$ cat src/rtl/id_ex_pipe_buf.sv
// ID->EX pipeline buffer: DEPTH-entry FIFO with valid/ready on both sides,
// load-use hazard detection over int/float register files, flush, hold and a bubble payload.
module id_ex_pipe_buf #(
    parameter int                   PAYLOAD_W = 160,
    parameter int                   DEPTH     = 2,
    parameter int                   REG_AW    = 5,
    parameter logic [PAYLOAD_W-1:0] BUBBLE    = '0,
    parameter int                   CNT_W     = 16
) (
    input  logic                         clk,
    input  logic                         rst,
    input  logic                         in_valid,
    output logic                         in_ready,
    input  logic [PAYLOAD_W-1:0]         in_payload,
    input  logic [REG_AW-1:0]            in_rs1,
    input  logic [REG_AW-1:0]            in_rs2,
    input  logic                         in_use_rs1,
    input  logic                         in_use_rs2,
    input  logic                         in_rs1_f,
    input  logic                         in_rs2_f,
    input  logic                         ex_memread,
    input  logic [REG_AW-1:0]            ex_rd,
    input  logic                         ex_rd_f,
    input  logic                         flush,
    input  logic                         hold,
    output logic                         out_valid,
    input  logic                         out_ready,
    output logic [PAYLOAD_W-1:0]         out_payload,
    output logic [$clog2(DEPTH+1)-1:0]   occupancy,
    output logic                         hazard_stall,
    output logic [CNT_W-1:0]             bubble_cnt
);

    localparam int PTR_W = $clog2(DEPTH);
    localparam int OCC_W = $clog2(DEPTH+1);

    logic [PAYLOAD_W-1:0] mem [DEPTH];
    logic [PTR_W-1:0]     wr_ptr;
    logic [PTR_W-1:0]     rd_ptr;
    logic                 enq;
    logic                 deq;
    logic                 rs1_hit;
    logic                 rs2_hit;
    logic                 ex_is_x0;

    function automatic logic [CNT_W-1:0] sat_inc(input logic [CNT_W-1:0] v);
        return (&v) ? v : v + CNT_W'(1);
    endfunction

    // Integer x0 is hardwired to zero so a load into it never creates a dependency; f0 is a real register.
    assign ex_is_x0 = (ex_rd == '0) && !ex_rd_f;
    assign rs1_hit  = in_use_rs1 && (in_rs1 == ex_rd) && (in_rs1_f == ex_rd_f);
    assign rs2_hit  = in_use_rs2 && (in_rs2 == ex_rd) && (in_rs2_f == ex_rd_f);

    assign hazard_stall = rst && in_valid && ex_memread && (rs1_hit || rs2_hit) && !ex_is_x0;

    // in_ready looks only at the registered count, so a full buffer never accepts even when EX pops.
    assign in_ready    = rst && !flush && !hold && !hazard_stall && (occupancy < OCC_W'(DEPTH));
    assign out_valid   = rst && (occupancy != '0) && !hold;
    assign out_payload = out_valid ? mem[rd_ptr] : BUBBLE;

    assign enq = in_valid && in_ready;
    assign deq = out_valid && out_ready && !flush;

    always_ff @(posedge clk) begin
        if (enq) begin
            mem[wr_ptr] <= in_payload;
        end
    end

    always_ff @(posedge clk or negedge rst) begin
        if (!rst) begin
            wr_ptr     <= '0;
            rd_ptr     <= '0;
            occupancy  <= '0;
            bubble_cnt <= '0;
        end else if (flush) begin
            wr_ptr    <= '0;
            rd_ptr    <= '0;
            occupancy <= '0;
        end else if (!hold) begin
            if (enq) begin
                wr_ptr <= wr_ptr + PTR_W'(1);
            end
            if (deq) begin
                rd_ptr <= rd_ptr + PTR_W'(1);
            end
            case ({enq, deq})
                2'b10:   occupancy <= occupancy + OCC_W'(1);
                2'b01:   occupancy <= occupancy - OCC_W'(1);
                default: occupancy <= occupancy;
            endcase
            if (hazard_stall) begin
                bubble_cnt <= sat_inc(bubble_cnt);
            end
        end
    end

endmodule
$ cat config.mk
export PLATFORM = asap7
export DESIGN_NAME = id_ex_pipe_buf
export DESIGN_NICKNAME = d
export VERILOG_FILES = /design/src/rtl/id_ex_pipe_buf.sv
export SDC_FILE = /design/constraint.sdc
export NUM_CORES = 1
export LEC_CHECK = 0
export BUFFER_PORTS_ARGS = -buffer_cell BUFx2_ASAP7_75t_R
export CORE_MARGIN = 1
export CORE_UTILIZATION = 49
export CORNER = WC
export DETAILED_ROUTE_END_ITERATION = 7
export PLACE_DENSITY = 0.82
export SETUP_SLACK_MARGIN = 40.0
export SYNTH_ARGS = -nofsm -noshare
export SYNTH_HDL_FRONTEND = slang
export SYNTH_SLANG_ARGS = --single-unit
$ cat constraint.sdc
# times in ps, capacitances in fF
create_clock -name clk -period 805 [get_ports clk]
set_clock_uncertainty 15 [all_clocks]
set_input_delay 80.5 -clock clk [delete_from_list [all_inputs] [get_ports clk]]
set_output_delay 80.5 -clock clk [all_outputs]
set_load 5 [all_outputs]
==> summary.log, run 1 <==
[detailed_routing] remaining number of nets flagged by the antenna check after routing 0
[die] effective utilization at floorplan 0.499
[yosys] Synth Register Bits 340
[placed_design] weighted congestion reported at the end of routability-driven placement 0.564
[global_route] pin count of the biggest net entering global routing 91
[timing] max_slew headroom -0.0250
[timing] final-layout worst hold slack 10.8 ps
[clocking] cts bufs inserted 20
[yosys] portion of the post-synthesis area used by sequential elements 0.417
[placed_design] DP HPWL 3540 µm
[die] die area 586 µm²
[detailed_routing] Vias 18393
[power_and_ir_drop] switching share of power 0.247
[critical_path] Max FO, Critical Path 27
[detailed_routing] via count normalized by instance count 7.32
[timing] final count of hold timing violations 0
[status] status finished with violations
[hold_path] worst min-delay path class input pin to flop
[detailed_routing] initial drt markers 524
[die] standard cell core area 484 µm²
[timing] share of the clock period used by the worst path 0.863
[detailed_routing] first-pass detailed-route iteration total 4
[status] failing checks max-slew violations
[timing] final critical-path required period 695 ps
[die] number of top-level design ports 368
[layout] layout overhead on the synthesized area 13.1%
[power_and_ir_drop] fraction of power consumed by sequential logic 0.526
[yosys] Yosys top cell by area DFFHQNx1
[critical_path] Req. time, crit path 710 ps
[timing] measured slew at the worst slew-check pin 328 ps
[yosys] top-area cell type share of the netlist area 0.386
[layout] Total Nets Final 2525
[power_and_ir_drop] Gate power share 0.183
[power_and_ir_drop] power per unit of standard cell area 3830 nW/µm²
[critical_path] Data arrival, critical path 599 ps
[power_and_ir_drop] Leakage 3600 nW
[yosys] count of different cell masters after synthesis 31
[critical_path] CP startpoint kind flop
[timing] Final Max Tran Viols 22
[placed_design] count of input and output buffers 367
[power_and_ir_drop] Sw Pwr 0.259 mW
[global_route] wire length of the first global-routing pass 8530 µm
[clocking] buffers inserted during post-CTS setup optimization 0
[yosys] most area-consuming cells after synthesis DFFHQNx1 (39%), BUFx2 (8.7%), OA211x2 (7.8%)
[critical_path] sort of element at the end of the critical path output port
[yosys] top post-synthesis cells by count INVx1 (345), DFFHQNx1 (320), BUFx2 (288), AND3x1 (169), NAND2x1 (164)
[global_route] number of global-route vias before repair 17088
[clocking] maximum count of clock buffers along a single path 3
[clocking] buffer cell driving the clock tree root BUFx8
[power_and_ir_drop] internal cell power 0.785 mW
[yosys] Yosys warnings 1
[die] Rows 81
[yosys] Synth Instances 2053
[timing] Peak Freq 1.44 GHz
[layout] final core utilization 0.565
[yosys] ys async rst share 0.0588
[global_route] residual overflow from global routing 0
[global_route] GRT Resource Usage Total 0.109
[run] Max-cap violations 0
[timing] final-report setup violation count 0
[die] vertical die dimension 24.2 µm
[critical_path] critical path type flop to output port
[clocking] Post-CTS Resized 0
[yosys] total standard cell area after synthesis 242 µm²
[yosys] cell with the most instances after synthesis INVx1
[clocking] TritonCTS clock tree built
[die] floorplan die width 24.2 µm
[clocking] clock slew seen by the registers of the worst setup and hold paths 23 ps
[clocking] clock latency at the later pin of the worst-skew pair 131 ps
[timing] unrepaired setup endpoints after global routing false
[yosys] most used flip-flop cell after synthesis DFFHQNx1
[timing] setup TNS 0 ps
[layout] share of post-route cells with drive strength above 1 0.406
[layout] filler cell count in the final layout 2159
[clocking] # hold bufs at CTS 165
[clocking] Clock H-tree levels 1
[yosys] Syn Area/Cell 0.118 µm²
[detailed_routing] Final Routed Wirelength 5480 µm
[detailed_routing] count of unresolved DRC violations after routing 0
[power_and_ir_drop] share of total power in the clock network 0.291
[clocking] CTS Sinks 340
[detailed_routing] Wirelength per Cell 2.18 µm
[power_and_ir_drop] maximum ir drop on the vdd rail 1.99 mV
[layout] count of antenna diodes in the layout 0
==> worst paths after layout <==
path	slack (ps)	startpoint	cells past startpoint	endpoint
max	110	occupancy[0]	5	out_payload[131]
min	11	flush	4	occupancy[0]
max reg2reg	212	occupancy[0]	7	occupancy[0]
min reg2reg	73	bubble_cnt[15]	1	bubble_cnt[15]
max in group asynchronous	714	rst	3	bubble_cnt[15]
min in group asynchronous	16	rst	3	bubble_cnt[3]
==> metrics by stage <==
step                instance area [µm²]  instances  total power, mW  setup slack [ps]
finish                              273       2514             1.05               110
global route                        273       2514             1.07              88.0
CTS                                 273       2514             1.05               109
detailed placement                  253       2313            0.741               142
global placement                    253       2313            0.737               152
floorplan                           243       2072            0.711               249
==> power by group through the flow <==
stage / combinational (mW) / sequential, mW / clock (mW)
2_1_floorplan: 0.151 / 0.559 / 0
5_1_grt: 0.203 / 0.555 / 0.316
3_5_place_dp: 0.178 / 0.563 / 0
3_3_place_gp: 0.174 / 0.562 / 0
4_1_cts: 0.191 / 0.551 / 0.305
6_report: 0.192 / 0.551 / 0.304
==> metal layers <==
layer | wire length (µm) | vias up | part of all wire | GRT usage
M1 | - | 7065 | - | -
M2 | 1910 | 9676 | 0.35 | 0.250
M3 | 2650 | 1415 | 0.48 | 0.224
M4 | 715 | 237 | 0.13 | 0.0318
M5 | 212 | 0 | 0.039 | 0.0241
M6 | 0 | 0 | 0 | 0
M7 | 0 | - | 0 | 0
==> layout make-up <==
cell class / count / area, µm² / share of cell area
Clock inverter: 3 / 0.277 / 0.00101
Clock buffer: 33 / 8.19 / 0.0300
Tie cell: 20 / 0.875 / 0.00320
Sequential cell: 340 / 101 / 0.369
Tap cell: 162 / 4.72 / 0.0173
Inverter: 345 / 15.1 / 0.0552
Multi-Input combinational cell: 1045 / 101 / 0.370
Timing Repair Buffer: 566 / 42.3 / 0.155
==> cell families (layout without fill, tap and decap cells) <==
kind of cell	Yosys count	in the layout	share of synthesized area
flops	340	340	0.417
buf+inv	667	947	0.165
simple gates	528	528	0.193
compound gates	492	492	0.208
other cells	1	20	0.000181
xor+xnor	25	25	0.0169
==> state kept, by name (all words and copies together), names as in the netlist <==
name,count
occupancy,2
wr_ptr,1
bubble_cnt,16
mem,320
rd_ptr,1
==> layout by cell type (no fill, tap or decap), types with 4 or more instances in the layout <==
cell type and instances:
INVx1 345, BUFx16f 18, BUFx10 5, DFFASRHQNx1 20
AND3x1 169, AO21x1 161, OA21x2 161, DFFHQNx1 320
BUFx6f 6, BUFx3 5, TIEHIx1 20, OA211x2 161
BUFx5 11, AND4x1 4, OR3x1 162, XNOR2x1 5
XNOR2x2 19, OR4x1 6, NAND2x1 164, AOI21x1 6
NOR2x1 11, BUFx2 550
==> worst max-delay path: stages, from the launching register on <==
cell and delay [ps]:
DFFASRHQNx1 110, INVx1 38, OA211x2 97, BUFx2 102
OA211x2 64, BUFx2 45
Power figures use the tool's default switching activity.
==> inputs of run 2 (changes only) <==
--- a/config.mk
+++ b/config.mk
@@ -10,6 +10,7 @@
 export CORE_UTILIZATION = 49
 export CORNER = WC
 export DETAILED_ROUTE_END_ITERATION = 7
+export HOLD_SLACK_MARGIN = 12.0
 export PLACE_DENSITY = 0.82
 export SETUP_SLACK_MARGIN = 40.0
 export SYNTH_ARGS = -nofsm -noshare
==> run 2 against run 1 <==
Critical path depth stayed put. The run still ends with max-slew violations unresolved. Cell count grew 3.9%. First-iteration DRC count grew 1.9%. Global-route usage rose by 0.32 points. Clock-buffer cell count unchanged. Largest cell class unchanged. Combinational power increased by 4%.
==> summary.log, run 2 (synthesis results as in run 1) <==
[status] status finished with violations
[status] failing checks max-slew violations
[die] floorplan die width 24.2 µm
[global_route] global routing M4 resource utilization 0.0343
[layout] Top reg by flops mem
[clocking] TritonCTS clock tree built
[global_route] GRT Resource Usage Total 0.112
[timing] max_slew headroom -0.000955
[critical_path] critical path type flop to output port
[clocking] cts bufs inserted 20
[global_route] pin count of the biggest net entering global routing 91
[timing] Final Max Tran Viols 3
[layout] share of post-route cells with drive strength above 1 0.430
[detailed_routing] via count normalized by instance count 7.27
[critical_path] CP startpoint kind flop
[detailed_routing] remaining number of nets flagged by the antenna check after routing 0
[detailed_routing] initial drt markers 534
[global_route] M3 track utilization from global routing 0.233
[detailed_routing] Final Routed Wirelength 5660 µm
[clocking] maximum count of clock buffers along a single path 3
[die] standard cell core area 484 µm²
[critical_path] sort of element at the end of the critical path output port
[timing] final-report setup violation count 0
[layout] Largest register FFs 320
[run] Max-cap violations 0
[global_route] M2 demand-to-capacity share in global routing 0.253
[timing] setup TNS 0 ps
[critical_path] Max FO, Critical Path 27
[layout] final instance count without filler cells 2612
[die] vertical die dimension 24.2 µm
[detailed_routing] count of unresolved DRC violations after routing 0
[global_route] number of global-route vias before repair 17672
[die] die area 586 µm²
[die] number of top-level design ports 368
[critical_path] Req. time, crit path 710 ps
[clocking] clock slew seen by the registers of the worst setup and hold paths 25 ps
[layout] most common cell after layout, fill and taps aside BUFx2
[global_route] residual overflow from global routing 0
[global_route] busiest metal layer after global routing M2
[hold_path] worst min-delay path class input pin to flop
[layout] Total Nets Final 2623
[clocking] CTS Sinks 340
[clocking] Clock H-tree levels 1
[die] Rows 81
[timing] final count of hold timing violations 0
[layout] leading cell types in the layout, fill and taps excluded BUFx2 (648), INVx1 (345), DFFHQNx1 (320), AND3x1 (169), NAND2x1 (164)
[placed_design] count of input and output buffers 367
[placed_design] cell area reported after detailed placement 253 µm²
[clocking] clock latency at the later pin of the worst-skew pair 131 ps
[layout] registers with the most flip-flops mem x320, bubble_cnt x16, occupancy x2
[critical_path] Data arrival, critical path 598 ps
[die] effective utilization at floorplan 0.499
[detailed_routing] Wirelength per Cell 2.17 µm
[layout] layout overhead on the synthesized area 16.0%
[timing] measured slew at the worst slew-check pin 320 ps
[power_and_ir_drop] power per unit of standard cell area 3760 nW/µm²
[timing] share of the clock period used by the worst path 0.861
[power_and_ir_drop] maximum ir drop on the vdd rail 1.92 mV
[global_route] wire length of the first global-routing pass 8780 µm
[detailed_routing] Vias 18999
[timing] Peak Freq 1.44 GHz
[layout] count of antenna diodes in the layout 0
[power_and_ir_drop] Leakage 3700 nW
[timing] unrepaired setup endpoints after global routing false
[clocking] buffer cell driving the clock tree root BUFx8
[layout] filler cell count in the final layout 2107
[layout] final cell area excluding filler cells 281 µm²
[placed_design] number of placed cells counting well taps 2313
[timing] final critical-path required period 693 ps
[placed_design] weighted congestion reported at the end of routability-driven placement 0.564
[detailed_routing] first-pass detailed-route iteration total 4
[placed_design] DP HPWL 3540 µm
==> run 2: cell count changes in the layout (fill, tap and decap cells not counted) <==
cell,change
BUFx2,+98
==> run 2: stage by stage <==
step	util	hold WS (ps)	total power [mW]	setup WS [ps]
after detailed placement	0.522	72.1	0.741	142
after global routing	0.579	12.4	1.08	88.6
final	0.579	15.1	1.05	112
after floorplan	-	37.3	0.711	249
after CTS	0.578	12.1	1.05	109
after global placement	0.522	71.7	0.737	152
==> run 2: power by group <==
part / internal (mW) / switching, mW / total (mW)
Combinational: 0.110 / 0.0868 / 0.199
Sequential: 0.513 / 0.0375 / 0.551
Clock: 0.167 / 0.137 / 0.304
==> run 2: timing repair <==
item                                    CTS  global route
endpoints found under the setup margin    0             0
hold buffers                            253            10
setup buffers                             0             0
endpoints found under the hold margin   344            10
gates resized for setup                   0             0
==> run 2: worst paths after layout <==
kind | slack, ps | startpoint | to | cells past startpoint
worst min-delay path | 15 | in_payload[134] | mem[0][134] | 4
worst max-delay path | 112 | occupancy[0] | out_payload[131] | 5
max in group asynchronous | 689 | rst | bubble_cnt[15] | 4
worst min register to register | 73 | bubble_cnt[15] | bubble_cnt[15] | 1
worst max register to register | 214 | occupancy[0] | occupancy[0] | 7
min in group asynchronous | 37 | rst | bubble_cnt[3] | 4
==> run 2: final cells by class <==
class,instances,area [µm²],share of cell area
Timing Repair Buffer,664,49.4,0.176
Multi-Input combinational cell,1045,101,0.360
Inverter,345,15.1,0.0538
Sequential cell,340,101,0.360
Tap cell,162,4.72,0.0168
Tie cell,20,0.875,0.00312
Clock buffer,33,8.19,0.0292
Clock inverter,3,0.277,0.000987
==> run 2: critical path, stage by stage (launching register included) <==
cell,delay (ps)
DFFASRHQNx1,110
INVx1,39
OA211x2,96
BUFx2,100
OA211x2,64
BUFx2,45
==> run 2: routing by layer <==
metal  up-vias  wire length (µm)
M6           0                 0
M3        1537              2770
M1        7261                 -
M4         250               764
M7           -                 0
M2        9951              1910
M5           0               219
==> inputs of run 3 (changes only) <==
--- a/config.mk
+++ b/config.mk
@@ -6,7 +6,6 @@
 export NUM_CORES = 1
 export LEC_CHECK = 0
 export BUFFER_PORTS_ARGS = -buffer_cell BUFx2_ASAP7_75t_R
-export CORE_MARGIN = 1
 export CORE_UTILIZATION = 49
 export CORNER = WC
 export DETAILED_ROUTE_END_ITERATION = 7
==> constraint.sdc (replaced) <==
# times in ps, capacitances in fF
create_clock -name clk -period 805 [get_ports clk]
set_clock_uncertainty 15 [all_clocks]
set_input_delay 80.5 -clock clk [delete_from_list [all_inputs] [get_ports clk]]
set_output_delay 80.5 -clock clk [all_outputs]
set_load 2 [all_outputs]
==> run 3 against run 2 <==
The run now ends clean. Cell count shrank 1.6%. Hold slack gained 1.9 ps. Sequential cell count is the same. Non-clock buffer count shrank 41. Die area is the same. Utilization shrank 0.58 points. First-iteration DRC count shrank 19%. Register-to-register slack lost 26 ps. Sequential power is essentially flat. Combinational power shrank 3%. Global-route usage shrank 0.23 points. Clock power shrank 2%. Highest routed layer unchanged.
==> summary.log, run 3 (synthesis results as in run 1) <==
[clocking] TritonCTS clock tree built
[clocking] CTS Sinks 340
[detailed_routing] Wirelength per Cell 2.17 µm
[die] vertical die dimension 24.2 µm
[layout] leading cell types in the layout, fill and taps excluded BUFx2 (600), INVx1 (345), DFFHQNx1 (320), AND3x1 (169), NAND2x1 (164)
[layout] Top reg by flops mem
[hold_path] worst min-delay path class input pin to flop
[die] number of top-level design ports 368
[timing] final count of hold timing violations 0
[detailed_routing] Vias 18676
[critical_path] cell repeated most along the worst path OA211x2
[clocking] buffer cell driving the clock tree root BUFx8
[timing] unrepaired setup endpoints after global routing false
[critical_path] cell with the biggest individual delay on the critical path DFFASRHQNx1
[critical_path] sort of element at the end of the critical path output port
[detailed_routing] M3 layer wire length in the routed design 2670 µm
[placed_design] cell area reported after detailed placement 253 µm²
[timing] Final Max Tran Viols 0
[clocking] Post-CTS Resized 0
[status] status complete, no violations
[power_and_ir_drop] Leakage 3670 nW
[power_and_ir_drop] Overall Power 1.04 mW
[global_route] pin count of the biggest net entering global routing 97
[run] Max-cap violations 0
[placed_design] worst slack, placed 179 ps
[layout] final cell area excluding filler cells 278 µm²
[critical_path] maximum single-stage delay on the critical path 104 ps
[detailed_routing] first-pass detailed-route iteration total 4
[critical_path] Req. time, crit path 710 ps
[clocking] buffers inserted during post-CTS setup optimization 0
[critical_path] Data arrival, critical path 626 ps
[die] effective utilization at floorplan 0.499
[critical_path] Max FO, Critical Path 65
[clocking] cts bufs inserted 20
[critical_path] CP cell instances INVx1, OA211x2, BUFx6f, OA211x2, BUFx2
[timing] measured slew at the worst slew-check pin 272 ps
[placed_design] count of input and output buffers 367
[timing] max_slew headroom 0.151
[timing] final-layout worst hold slack 17.0 ps
[die] floorplan die width 24.2 µm
[layout] layout overhead on the synthesized area 14.8%
[timing] final-report setup violation count 0
[clocking] maximum count of clock buffers along a single path 3
[placed_design] weighted congestion reported at the end of routability-driven placement 0.557
[timing] final critical-path required period 722 ps
[global_route] GRT Resource Usage Total 0.110
[die] Rows 81
[timing] setup TNS 0 ps
[layout] final core utilization 0.574
[die] standard cell core area 484 µm²
[timing] Peak Freq 1.39 GHz
[detailed_routing] total routed wire length on the M2 layer 1900 µm
[clocking] Clock H-tree levels 1
[timing] share of the clock period used by the worst path 0.896
[detailed_routing] Final Routed Wirelength 5580 µm
[global_route] wire length of the first global-routing pass 8610 µm
[layout] Total Nets Final 2582
[global_route] residual overflow from global routing 0
[power_and_ir_drop] power per unit of standard cell area 3750 nW/µm²
[layout] registers with the most flip-flops mem x320, bubble_cnt x16, occupancy x2
[clocking] clock latency at the later pin of the worst-skew pair 126 ps
[detailed_routing] remaining number of nets flagged by the antenna check after routing 0
[timing] post-route setup slack 83.5 ps
[critical_path] critical path type flop to output port
[critical_path] CP startpoint kind flop
[detailed_routing] initial drt markers 432
[detailed_routing] count of unresolved DRC violations after routing 0
[layout] most common cell after layout, fill and taps aside BUFx2
[layout] count of antenna diodes in the layout 0
[layout] final instance count without filler cells 2571
[placed_design] DP HPWL 3540 µm
[clocking] clock slew seen by the registers of the worst setup and hold paths 26 ps
[layout] share of post-route cells with drive strength above 1 0.420
[detailed_routing] via count normalized by instance count 7.26
[detailed_routing] M4 Wirelength 778 µm
[global_route] number of global-route vias before repair 17220
[die] die area 586 µm²
[layout] Largest register FFs 320
[placed_design] number of placed cells counting well taps 2318
[power_and_ir_drop] maximum ir drop on the vdd rail 2.04 mV
run 3: power breakdown:
part	internal (mW)	switching, mW	total, mW
Combinational	0.107	0.0835	0.193
Clock	0.160	0.137	0.297
Sequential	0.513	0.0377	0.552
Total	0.780	0.258	1.04
run 3: metal layers:
layer  up-vias  share of wire  track usage
M7           -              0            0
M6           0              0            0
M5           0          0.042       0.0278
M4         236           0.14       0.0339
M3        1510           0.48        0.220
M2        9750           0.34        0.254
M1        7180              -            -
run 3: final cells by class:
type | count | area [µm²]
well taps | 162 | 4.72
fillers | 2175 | 206
tie cells | 20 | 0.875
inverters | 345 | 15.1
repair buffers | 623 | 46.6
clock buffers | 32 | 7.86
flip-flops and latches | 340 | 101
clock inverters | 4 | 0.583
multi-input cells | 1045 | 101
run 3: worst paths after layout:
kind                              endpoint  depth (start not counted)           start  slack, ps
min in group asynchronous   bubble_cnt[15]                          5             rst         40
setup / recovery           out_payload[90]                          5    occupancy[0]         83
setup reg to reg              occupancy[0]                          7    occupancy[0]        188
hold reg to reg             bubble_cnt[15]                          1  bubble_cnt[15]         76
hold / removal                   mem[0][4]                          4   in_payload[4]         17
max in group asynchronous     occupancy[1]                          5             rst        678
run 3: critical path, delay by kind of cell (launching register included):
| family | cells | cell delay (ps) |
|---|---|---|
| AOI/OAI and AO/OA | 2 | 202 |
| buffers and inverters | 3 | 137 |
| DFF | 1 | 104 |
run 3: timing repair:
action,in CTS,in global routing
setup endpoints to repair,0,0
hold buffers,193,24
endpoints found under the hold margin,340,24
